<file path="src/rtl/onehot_grant_decoder.sv">
// Registered binary-to-one-hot grant decoder. Each accepted code drives one
// grant line for HOLD cycles; in_ready throttles the upstream encoder meanwhile.
module onehot_grant_decoder #(
  parameter int IN_W = 2,
  parameter int HOLD = 3
) (
  input  logic                 clk,
  input  logic                 rst_n,
  input  logic [IN_W-1:0]      in_code,
  input  logic                 in_valid,
  output logic                 in_ready,
  input  logic                 flush,
  output logic [2**IN_W-1:0]   out_onehot,
  output logic                 out_valid,
  output logic [7:0]           grant_cnt
);

  localparam int OUT_W = 2**IN_W;

  typedef enum logic {
    S_IDLE,
    S_HOLD
  } state_t;

  state_t           r_state, w_state_nxt;
  logic [7:0]       r_cnt, w_cnt_nxt;
  logic [OUT_W-1:0] r_onehot, w_onehot_nxt;
  logic             r_valid, w_valid_nxt;
  logic [7:0]       r_grant_cnt, w_grant_cnt_nxt;
  logic [OUT_W-1:0] w_dec;

  assign w_dec = OUT_W'(1) << in_code;

  always_ff @(posedge clk or negedge rst_n) begin
    if (!rst_n) begin
      r_state     <= S_IDLE;
      r_cnt       <= '0;
      r_onehot    <= '0;
      r_valid     <= 1'b0;
      r_grant_cnt <= '0;
    end else begin
      r_state     <= w_state_nxt;
      r_cnt       <= w_cnt_nxt;
      r_onehot    <= w_onehot_nxt;
      r_valid     <= w_valid_nxt;
      r_grant_cnt <= w_grant_cnt_nxt;
    end
  end

  // Flush takes priority over both acceptance and hold countdown.
  always_comb begin
    w_state_nxt     = r_state;
    w_cnt_nxt       = r_cnt;
    w_onehot_nxt    = r_onehot;
    w_valid_nxt     = r_valid;
    w_grant_cnt_nxt = r_grant_cnt;
    if (flush) begin
      w_state_nxt  = S_IDLE;
      w_cnt_nxt    = '0;
      w_onehot_nxt = '0;
      w_valid_nxt  = 1'b0;
    end else begin
      case (r_state)
        S_IDLE: begin
          if (in_valid) begin
            w_state_nxt     = S_HOLD;
            w_cnt_nxt       = 8'(HOLD - 1);
            w_onehot_nxt    = w_dec;
            w_valid_nxt     = 1'b1;
            w_grant_cnt_nxt = r_grant_cnt + 8'd1;
          end
        end
        S_HOLD: begin
          if (r_cnt == 8'd0) begin
            w_state_nxt  = S_IDLE;
            w_onehot_nxt = '0;
            w_valid_nxt  = 1'b0;
          end else begin
            w_cnt_nxt = r_cnt - 8'd1;
          end
        end
        default: begin
          w_state_nxt  = S_IDLE;
          w_cnt_nxt    = '0;
          w_onehot_nxt = '0;
          w_valid_nxt  = 1'b0;
        end
      endcase
    end
  end

  assign in_ready   = (r_state == S_IDLE);
  assign out_onehot = r_onehot;
  assign out_valid  = r_valid;
  assign grant_cnt  = r_grant_cnt;

endmodule

</file>
<file path="config.mk">
export PLATFORM = ihp-sg13g2
export DESIGN_NAME = onehot_grant_decoder
export DESIGN_NICKNAME = d
export VERILOG_FILES = /design/src/rtl/onehot_grant_decoder.sv
export SDC_FILE = /design/constraint.sdc
export NUM_CORES = 1
export LEC_CHECK = 0
export ABC_AREA = 1
export ABC_CLOCK_PERIOD_IN_PS = 1100
export BUFFER_PORTS_ARGS = -buffer_cell sg13g2_buf_2
export CORE_MARGIN = 30
export CORE_UTILIZATION = 49
export CTS_CLUSTER_DIAMETER = 120
export DETAILED_ROUTE_END_ITERATION = 10
export PLACE_DENSITY = 0.79
export SKIP_CTS_REPAIR_TIMING = 1
export SLEW_MARGIN = 15
export SYNTH_ARGS = -nofsm -noshare
export SYNTH_HDL_FRONTEND = slang
export SYNTH_SLANG_ARGS = --single-unit
export TNS_END_PERCENT = 30
</file>
<file path="constraint.sdc">
create_clock -name clk -period 1.1 [get_ports clk]
set_input_delay 0.11 -clock clk [delete_from_list [all_inputs] [get_ports clk]]
set_output_delay 0.11 -clock clk [all_outputs]
set_load 0.02 [all_outputs]
</file>
Word level (Yosys, flattened, before mapping):

Index checks and enable logic that the tools add are counted.

* flip-flop bits (word level): 22
* latch bits: 0
* memory bits (writable): 0
* bits in read-only memories: 0
* output and inout bits: 14
* word-level logic and storage cells: 33
* memories: 0

* add/sub/neg operators: 2
* multipliers: 0
* divide/modulo/power cells: 0
* $lt $le $gt $ge: 0
* eq/ne operators: 3
* shift operators: 1
* mux-type cells: 16
* bitwise logic cells: 2
* reductions and logical operators: 4

Operators with widths (count)
* $mux W8: 3
* $pmux W8 S2: 1
* $mux W4: 3
* $add A8 B1 Y8 const B: 1
* $logic_not A8 Y1: 1
* $pmux W4 S2: 1
* $sub A8 B1 Y8 const B: 1
* $mux W1: 6
* $ne A3 B2 Y1 const B: 2
* $pmux W1 S2: 2
* $reduce_and A2 Y1: 2
* $shl A1 B2 Y4 const A: 1
* $ne A3 B3 Y1 const B: 1
* $reduce_and A3 Y1: 1
* $not A1 Y1: 2

Depth between registers and ports, before layout:

Gate-level depths: netlist (run 1).

* depth after elaboration: 4
* mapped depth: 8
* gate-level depth less buffers: 8

Worst setup path before layout (run 1):

No wires, ideal clock.

* path kind: flip-flop to flip-flop
* start: register r_state
* end: register r_grant_cnt[6] (netlist: grant_cnt[6])
* arrival: 0.937 ns
* setup slack: 0.038 ns
* stages on the path, launching flop included: 8
* path buffers: 0
* path through: dfrbpq_1 > nor2_1 > nand2_2 > nor2b_1 > nand2_1 > nor2b_1 > nand4_1 > xnor2_1

* word-level cells in the longest chain between the ends: 2

Ends and longest elaborated chain
* start: declaration: line 25 `state_t r_state, w_state_nxt;`
* start signal: assignment: line 42 `r_state <= w_state_nxt;`
* $not A1 Y1 (no line)
* $reduce_and A3 Y1 (no line)
* end signal: assignment: line 46 `r_grant_cnt <= w_grant_cnt_nxt;`
* end: declaration: line 29 `logic [7:0] r_grant_cnt, w_grant_cnt_nxt;`

Every way passes these cells.
A chain may end at the register's enable or synchronous reset.

Worst setup path after layout (run 1):

* start: register r_cnt[0]
* end: register r_valid (netlist: out_valid)

* word-level cells in the longest chain between the ends: 3

Ends and longest elaborated chain
* start: declaration: line 26 `logic [7:0] r_cnt, w_cnt_nxt;`
* start signal: assignment: line 43 `r_cnt <= w_cnt_nxt;`
* $logic_not A8 Y1: line 74 `if (r_cnt == 8'd0) begin`
* $ne A3 B2 Y1 (no line)
* $reduce_and A2 Y1 (no line)
* end signal: assignment: line 45 `r_valid <= w_valid_nxt;`
* end: declaration: line 28 `logic r_valid, w_valid_nxt;`

Every way passes these cells.

==> summary.txt, run 1 <==
Global routing
  – First-pass GRT wire length: ~5400 um
  – Largest net degree at the start of global routing: 9
  – GR Metal3 Demand/Resource: slightly below 6%
  – GRT Resource Usage Total: under 10%
  – GR Overflow Total: 0
  – Vias in the first global route: 902
  – Antenna violations before repair: 0
  – Routing usage on Metal4: 0%
  – Metal2 Usage GRT: 8.12%
  – GRT busiest layer: Metal2

Critical path
  – Crit. End Element: register
  – Setup slack, reg-to-reg: a little under 70 ps
  – CP Data Required Time: between 1000 and 1500 ps
  – CP arrival: approximately 1100 ps
  – CP Max Fanout: 7
  – CP Launch Type: register
  – WS Path Type: reg -> reg
  – Worst r2r path cells: 8
  – CP Capture Point: out_valid$_DFFE_PN0P_
  – Critical Path Start: r_cnt[0]$_DFFE_PN0P_
  – Reg2reg end: out_valid$_DFFE_PN0P_
  – Worst flop-to-flop path startpoint: r_cnt[0]$_DFFE_PN0P_

Synthesis
  – Seq cells post-synth: 22
  – Synth area leader: dfrbpq_1
  – Post-synthesis sequential area ratio: a little under three fifths
  – Leading post-synthesis cells by cell area: dfrbpq_1 (57%), nand2_1 (13%), xnor2_1 (6.1%)
  – Synthesized area per cell: 16.4 um2
  – Syn nets: 122
  – Yosys warns: 1
  – Top FF cell, synth: dfrbpq_1
  – Post-synth top cells: nand2_1 (34), dfrbpq_1 (22), inv_1 (10)
  – Cell with the most instances after synthesis: nand2_1
  – Syn Inst Count: roughly 120
  – Syn Std Cell Area: ~1900 um2
  – Synth top area share: 56.5%
  – Library cells used by synthesis: 19

STA
  – RSZ-0062 raised after global routing: true
  – Crit path time final: 1030 ps
  – Final Hold Vio Count: 0
  – Max-slew headroom: approximately nine tenths
  – Skew final: ~8.3 ps
  – Tcrit/Tclk final: 93.8%
  – Max Clk Rate: between 900 and 1000 MHz
  – Setup violations, final: 0
  – Max-fanout violation count: 0
  – Setup TNS: 0 ps
  – Tightest Pin Transition: between 200 and 250 ps
  – Max Slew Vio Count: 0

Clock network
  – Clock tree buffer depth: 2
  – Root buffer cell: buf_2
  – Clock transition at path regs: ~70 ps
  – H-tree depth: 2
  – CTS tree: built
  – Insertion delay to the later sink of the worst-skew pair: approximately 200 ps
  – Cts bufs inserted: 5
  – Clock sinks: 22

Power
  – Worst-case vdd ir drop: between 7000 and 8000 uV
  – Final Power: roughly 2.3 mW
  – PwrDens: between 1000 and 1500 nW/um2
  – Leak Pwr: between 100 and 150 nW

Drt
  – Via count: 870
  – Routed wl Metal4: just over 80 um
  – Starting DRT DRC Count: 57
  – # DRC: 0
  – Antenna viol nets, final: 0
  – Routed length on Metal3: between 1500 and 2000 um
  – Vias per inst: around 5.7
  – WL final: between 3000 and 4000 um
  – First drt pass iteration count: 4
  – WL Metal2: ~1800 um
  – DR WL/cell: ~23 um

Finish
  – Final std cells w/o fill: around 150
  – N_diodes: 0
  – Area growth syn-to-layout: 17.1%
  – FILL cells: 200
  – Fin nets: 159
  – Proportion of layout cells with a drive suffix above 1: about a quarter

Run status
  – Status: completed

Floorplan
  – # IOs: 20
  – Die span in y: about 120 um
  – Core Region: approximately 3700 um2
  – Die Area: about 15,000 um2
  – Die width: approximately 120 um
  – Starting density of the core: about half
  – Taps Inserted: 0
  – Row count: 16

Worst hold path
  – Worst Hold Class: in -> async

Place
  – Cells after DPL: around 140
  – Hpwl dp: 2720 um
  – GP Congestion: between 0.5 and 0.6
  – IO buf count: 19

Run
  – Maxcap violations: 0
-- stage by stage --
stage	hold slack, ps	util (%)	area [um2]	worst slack [ps]
after floorplan	207	-	1910	38.3
after CTS	139	58.8	2200	16.4
after global routing	129	59.6	2230	-27.4
final	142	59.6	2230	68.7
after detailed placement	278	57.3	2140	30.2
after global placement	274	57.3	2140	89.9
-- worst min-delay path by stage --
stage                                          from                         to  slack [ps]  depth (start not counted)
final                                         rst_n   grant_cnt[3]$_DFFE_PN0P_         140                          1
after global routing                          rst_n   grant_cnt[3]$_DFFE_PN0P_         130                          1
after CTS                                     rst_n   grant_cnt[5]$_DFFE_PN0P_         140                          1
after detailed placement  out_onehot[0]$_DFFE_PN0P_  out_onehot[0]$_DFFE_PN0P_         280                          2
after global placement         r_cnt[7]$_DFFE_PN0P_       r_cnt[7]$_DFFE_PN0P_         270                          2
after floorplan                               rst_n   grant_cnt[0]$_DFFE_PN0P_         210                          0
-- final cells by class --
cell class / count / area (um2) / area share [%]
sequential: 22 / 1080 / 48.3
multi-input combinational: 83 / 782 / 35.0
timing repair buffer: 30 / 254 / 11.4
inverter: 11 / 61.7 / 2.76
clock buffer: 5 / 45.4 / 2.03
clock inverter: 2 / 10.9 / 0.487
-- routing by layer --
layer	vias up	share of wire (%)
Metal2	392	51
Metal1	465	-
Metal5	-	0
Metal3	13	47
Metal4	0	2.3
-- logic make-up after synthesis --
kind of cell / Yosys count / synth area share, %
simple gates: 66 / 29.3
compound gates: 7 / 3.33
flops: 22 / 56.5
buf+inv: 11 / 3.24
xor+xnor: 10 / 7.61
-- worst max-delay path, cell delays in order, from the launching register on --
cell	delay, ps
dfrbpq_2	210
nor2_2	60
nand3_1	110
nor3_2	110
nand3_1	110
nand2_2	100
nand2_2	100
nand2_1	60
nand2_1	50
-- state kept, by name, indices dropped and copies added, names as in the netlist --
signal,flops
r_cnt,8
out_valid,1
grant_cnt,8
r_state,1
out_onehot,4
-- power breakdown --
group / switching, mW / internal, mW
combinational: 0.323 / 0.245
clock: 0.169 / 0.0964
sequential: 0.112 / 1.33
-- cell usage in the layout, fill, tap and decap left out --
cell type,count
xor2_1,2
nor2_1,1
nor2b_1,2
xnor2_1,8
inv_1,12
nand3_1,9
nand4_1,2
nand2_2,5
nor3_1,1
and2_1,1
inv_2,1
buf_1,10
nand2b_1,3
nor2b_2,1
a21oi_1,4
nor3_2,1
o21ai_1,3
nand2_1,33
nor2_2,3
dfrbpq_1,21
dfrbpq_2,1
nor4_1,4
buf_2,25
No activity file was read; power rests on OpenSTA's default activity.
==> run 2, diff against run 1 <==
--- a/config.mk
+++ b/config.mk
@@ -8,11 +8,11 @@
 export ABC_AREA = 1
 export ABC_CLOCK_PERIOD_IN_PS = 1100
 export BUFFER_PORTS_ARGS = -buffer_cell sg13g2_buf_2
-export CORE_MARGIN = 30
-export CORE_UTILIZATION = 49
+export CORE_MARGIN = 20
+export CORE_UTILIZATION = 40
 export CTS_CLUSTER_DIAMETER = 120
 export DETAILED_ROUTE_END_ITERATION = 10
-export PLACE_DENSITY = 0.79
+export PLACE_DENSITY = 0.67
 export SKIP_CTS_REPAIR_TIMING = 1
 export SLEW_MARGIN = 15
 export SYNTH_ARGS = -nofsm -noshare
==> summary.txt, run 2 (same netlist as run 1, synthesis figures left out) <==
Drt
  – Starting DRT DRC Count: just over 70
  – Via count: roughly 880
  – Vias per inst: 5.65
  – Antenna viol nets, final: 0
  – # DRC: 0
  – WL final: 3300 um
  – First drt pass iteration count: 4
  – DR WL/cell: 21.1 um

STA
  – Crit path time final: approximately 1100 ps
  – RSZ-0062 raised after global routing: true
  – Max Clk Rate: between 900 and 1000 MHz
  – Max-fanout violation count: 0
  – Setup TNS: -26.7 ps
  – Skew final: ~6.3 ps
  – Max Slew Vio Count: 0
  – Setup violations, final: 6
  – Max-slew headroom: 90.7%
  – Tcrit/Tclk final: 101%
  – Minimum hold slack: 123 ps
  – Final Worst Setup Slack: -10.7 ps
  – Final Hold Vio Count: 0
  – Tightest Pin Transition: about 230 ps

Floorplan
  – # IOs: 20
  – Starting density of the core: 43.2%
  – Taps Inserted: 0
  – Row count: 17
  – Die width: ~110 um
  – Die Area: between 10,000 and 15,000 um2
  – Core Region: 4410 um2
  – Die span in y: roughly 110 um

Critical path
  – Worst r2r path cells: 7
  – Cells along the critical path: buf_1 > inv_1 > nor2_1 > nand4_1 > nand2_2 > nand2_2 > nand2_2
  – CP Data Required Time: 1190 ps
  – CP Max Fanout: 7
  – Setup slack, reg-to-reg: -10 ps
  – Crit. End Element: register
  – CP arrival: approximately 1200 ps
  – Worst flop-to-flop path startpoint: r_state$_DFF_PN0_
  – Reg2reg end: r_cnt[5]$_DFFE_PN0P_
  – Slowest-stage cell, CP: dfrbpq_1
  – CP Launch Type: register
  – Peak per-stage delay on the critical path: 200 ps
  – WS Path Type: reg -> reg
  – Crit path top cell by count: nand2_2

Run status
  – Failing checks: negative setup slack
  – Status: finished, violations left

Clock network
  – Root buffer cell: buf_2
  – Insertion delay to the later sink of the worst-skew pair: approximately 200 ps
  – H-tree depth: 2
  – Clock transition at path regs: 60 ps
  – CTS tree: built
  – Cts bufs inserted: 5
  – Clock sinks: 22
  – Clock tree buffer depth: 2

Global routing
  – First-pass GRT wire length: 5170 um
  – Vias in the first global route: just under 900
  – GR Overflow Total: 0
  – Antenna violations before repair: 0
  – GRT Resource Usage Total: 3.97%
  – Largest net degree at the start of global routing: 9

Power
  – PwrDens: between 1000 and 1500 nW/um2
  – Final Power: roughly 2.3 mW
  – Leak Pwr: ~140 nW
  – Worst-case vdd ir drop: between 7000 and 8000 uV

Run
  – Maxcap violations: 0

Place
  – Cells after DPL: 144
  – Hpwl dp: around 2500 um
  – IO buf count: 19
  – GP Congestion: about 0.53
  – Placement Cell Area: about 2100 um2

Finish
  – Most frequent cells in the layout: nand2_1 (26), buf_2 (24), dfrbpq_1 (19), buf_1 (14), nand2_2 (12)
  – Proportion of layout cells with a drive suffix above 1: 29.5%
  – Area growth syn-to-layout: 19.8%
  – FILL cells: approximately 260
  – N_diodes: 0
  – Commonest non-fill, non-tap cell in the layout: nand2_1
  – Final std cells w/o fill: ~160
  – Fin nets: 162
  – Design Area, Final: about 2300 um2

Worst hold path
  – Worst Hold Class: in -> async
-- run 2: cell count changes in the layout (fill, tap and decap cells not counted), sizes merged --
cell  before  now
buf       35   38
-- run 2: worst max path at each step --
stage                    startpoint                        to  cells past startpoint
6_report          r_state$_DFF_PN0_      r_cnt[5]$_DFFE_PN0P_                      7
3_3_place_gp                  flush  grant_cnt[6]$_DFFE_PN0P_                      8
5_1_grt        r_cnt[0]$_DFFE_PN0P_      r_cnt[5]$_DFFE_PN0P_                      7
2_1_floorplan     r_state$_DFF_PN0_  grant_cnt[6]$_DFFE_PN0P_                      7
3_5_place_dp                  flush  grant_cnt[6]$_DFFE_PN0P_                      8
4_1_cts           r_state$_DFF_PN0_  grant_cnt[6]$_DFFE_PN0P_                      7
-- run 2: metal layers --
| layer | global-route usage (%) | up-vias | wire (um) |
|---|---|---|---|
| Metal2 | 9.45 | 391 | 1710 |
| Metal5 | 0 | - | 0 |
| Metal1 | - | 472 | - |
| Metal4 | 0 | 0 | 55 |
| Metal3 | 6.75 | 18 | 1540 |
-- run 2: worst max-delay path: cells and delay by family (launching register included) --
family                 cells  cell delay, ps
buffers and inverters      2             190
DFF                        1             200
and+or+nand+nor            5             610
-- run 2: report_power, final --
group,internal (mW),total [mW],switching [mW]
combinational,0.261,0.587,0.326
clock,0.0965,0.269,0.172
sequential,1.33,1.44,0.112
total,1.69,2.30,0.610
-- run 2: layout make-up --
type / instances / area [um2] / area share, %
multi-input cells: 83 / 807 / 35.3
clock inverters: 2 / 10.9 / 0.477
flip-flops and latches: 22 / 1080 / 47.4
repair buffers: 33 / 274 / 12.0
inverters: 11 / 63.5 / 2.78
clock buffers: 5 / 45.4 / 1.99
-- run 2: through the flow --
stage / util (%) / setup slack (ps)
finish: 51.8 / -10.7
global route: 51.8 / -121
CTS: 49.9 / 12.1
detailed placement: 48.6 / 24.6
global placement: 48.6 / 65.2
floorplan: - / 38.3
==> run 3, diff against run 2 <==
--- a/config.mk
+++ b/config.mk
@@ -9,10 +9,10 @@
 export ABC_CLOCK_PERIOD_IN_PS = 1100
 export BUFFER_PORTS_ARGS = -buffer_cell sg13g2_buf_2
 export CORE_MARGIN = 20
-export CORE_UTILIZATION = 40
+export CORE_UTILIZATION = 49
 export CTS_CLUSTER_DIAMETER = 120
 export DETAILED_ROUTE_END_ITERATION = 10
-export PLACE_DENSITY = 0.67
+export PLACE_DENSITY = 0.79
 export SKIP_CTS_REPAIR_TIMING = 1
 export SLEW_MARGIN = 15
 export SYNTH_ARGS = -nofsm -noshare
==> summary.txt, run 3 (same netlist as run 1, synthesis figures left out) <==
Place
  – IO buf count: 19
  – GP Congestion: around 0.49
  – Hpwl dp: about 2400 um
  – Place WS: about 22 ps

STA
  – Skew final: between 4 and 5 ps
  – Setup violations, final: 0
  – Final Hold Vio Count: 0
  – RSZ-0062 raised after global routing: true
  – Max-slew headroom: roughly nine tenths
  – Max Clk Rate: around 1000 MHz
  – Max Slew Vio Count: 0
  – Tightest Pin Transition: between 200 and 250 ps
  – Final Worst Setup Slack: 75.6 ps
  – Setup TNS: 0 ps
  – Tcrit/Tclk final: between 90% and 100%
  – Crit path time final: slightly above 1000 ps
  – Max-fanout violation count: 0

Global routing
  – First-pass GRT wire length: ~5000 um
  – GRT Resource Usage Total: 4.34%
  – GR Overflow Total: 0
  – Largest net degree at the start of global routing: 9
  – Vias in the first global route: 857
  – Antenna violations before repair: 0

Run
  – Maxcap violations: 0

Run status
  – Status: completed

Worst hold path
  – Hold Path Origin: in_code[0]
  – Worst Hold Class: in -> reg
  – Hold path depth: 4

Clock network
  – CTS tree: built
  – Clock transition at path regs: about 60 ps
  – H-tree depth: 2
  – Clock sinks: 22
  – Insertion delay to the later sink of the worst-skew pair: about 190 ps
  – Root buffer cell: buf_2
  – Clock tree buffer depth: 2
  – Cts bufs inserted: 5

Critical path
  – Peak per-stage delay on the critical path: around 210 ps
  – Crit. End Element: register
  – Critical Path Start: r_cnt[0]$_DFFE_PN0P_
  – CP Data Required Time: roughly 1200 ps
  – CP arrival: 1100 ps
  – CP Launch Type: register
  – Worst r2r path cells: 8
  – Slowest-stage cell, CP: dfrbpq_2
  – CP Max Fanout: 7
  – Cells along the critical path: nor2_2 > nand3_1 > nor3_2 > nand3_1 > nand2_2 > nand2_2 > nand2_1 > nand2_1
  – WS Path Type: reg -> reg
  – Worst flop-to-flop path startpoint: r_cnt[0]$_DFFE_PN0P_

Power
  – Worst-case vdd ir drop: ~7700 uV
  – Leak Pwr: roughly 90 nW
  – PwrDens: just over 1000 nW/um2

Floorplan
  – Taps Inserted: 0
  – Die Area: 10,500 um2
  – # IOs: 20
  – Die span in y: 102 um
  – Row count: 15
  – Core Region: around 3500 um2
  – Starting density of the core: between 50 and 60%
  – Die width: about 100 um

Drt
  – Via count: 850
  – Routed length on Metal3: ~1300 um
  – WL final: around 3000 um
  – First drt pass iteration count: 4
  – Starting DRT DRC Count: between 50 and 60
  – Antenna viol nets, final: 0
  – DR WL/cell: 20.3 um
  – # DRC: 0
  – Vias per inst: approximately 5.6
  – Routed wl Metal4: 127 um
  – WL Metal2: about 1600 um

Finish
  – Most frequent cells in the layout: nand2_1 (32), buf_2 (24), dfrbpq_1 (21), inv_1 (11)
  – Proportion of layout cells with a drive suffix above 1: between 20% and 30%
  – Area growth syn-to-layout: 16.6%
  – Fin nets: approximately 160
  – N_diodes: 0
  – Commonest non-fill, non-tap cell in the layout: nand2_1
## run 3: power by group
part | switching [mW] | total [mW] | internal (mW)
registers | 0.109 | 1.44 | 1.33
logic | 0.317 | 0.563 | 0.246
clock network | 0.159 | 0.255 | 0.0962
total | 0.584 | 2.26 | 1.67
## run 3: area by class of cell
| cell class | instances | area (um2) |
|---|---|---|
| Inverter | 11 | 63.5 |
| Clock inverter | 2 | 10.9 |
| Fill cell | 178 | 1290 |
| Clock buffer | 5 | 45.4 |
| Multi-Input combinational cell | 83 | 786 |
| Sequential cell | 22 | 1080 |
| Timing Repair Buffer | 28 | 238 |
## run 3: routing by layer
layer   share of wire, %  GRT usage (%)
Metal5                 0              0
Metal4               4.1              0
Metal3                42           6.87
Metal2                53           11.0
## run 3: final timing paths
kind | end | slack, ps
min in group asynchronous | grant_cnt[4]$_DFFE_PN0P_ | 160
hold / removal | out_onehot[2]$_DFFE_PN0P_ | 140
setup / recovery | out_onehot[1]$_DFFE_PN0P_ | 80
max in group asynchronous | r_cnt[3]$_DFFE_PN0P_ | 630
hold reg to reg | out_onehot[3]$_DFFE_PN0P_ | 290
setup reg to reg | out_onehot[1]$_DFFE_PN0P_ | 80
## run 3: per-stage QoR
| step | util [%] | power [mW] | instance area [um2] | cells | hold WS, ps |
|---|---|---|---|---|---|
| floorplan | - | 1.78 | 1910 | 116 | 207 |
| global placement | 60.9 | 1.98 | 2140 | 143 | 274 |
| detailed placement | 60.9 | 2.01 | 2140 | 143 | 278 |
| CTS | 62.5 | 2.26 | 2190 | 150 | 134 |
| global route | 63.3 | 2.37 | 2220 | 151 | 128 |
| finish | 63.3 | 2.26 | 2220 | 151 | 142 |
## run 3: critical path, delay by kind of cell, from the launching register on
family           cells  cell delay [ps]
and+or+nand+nor      8              710
DFF                  1              210
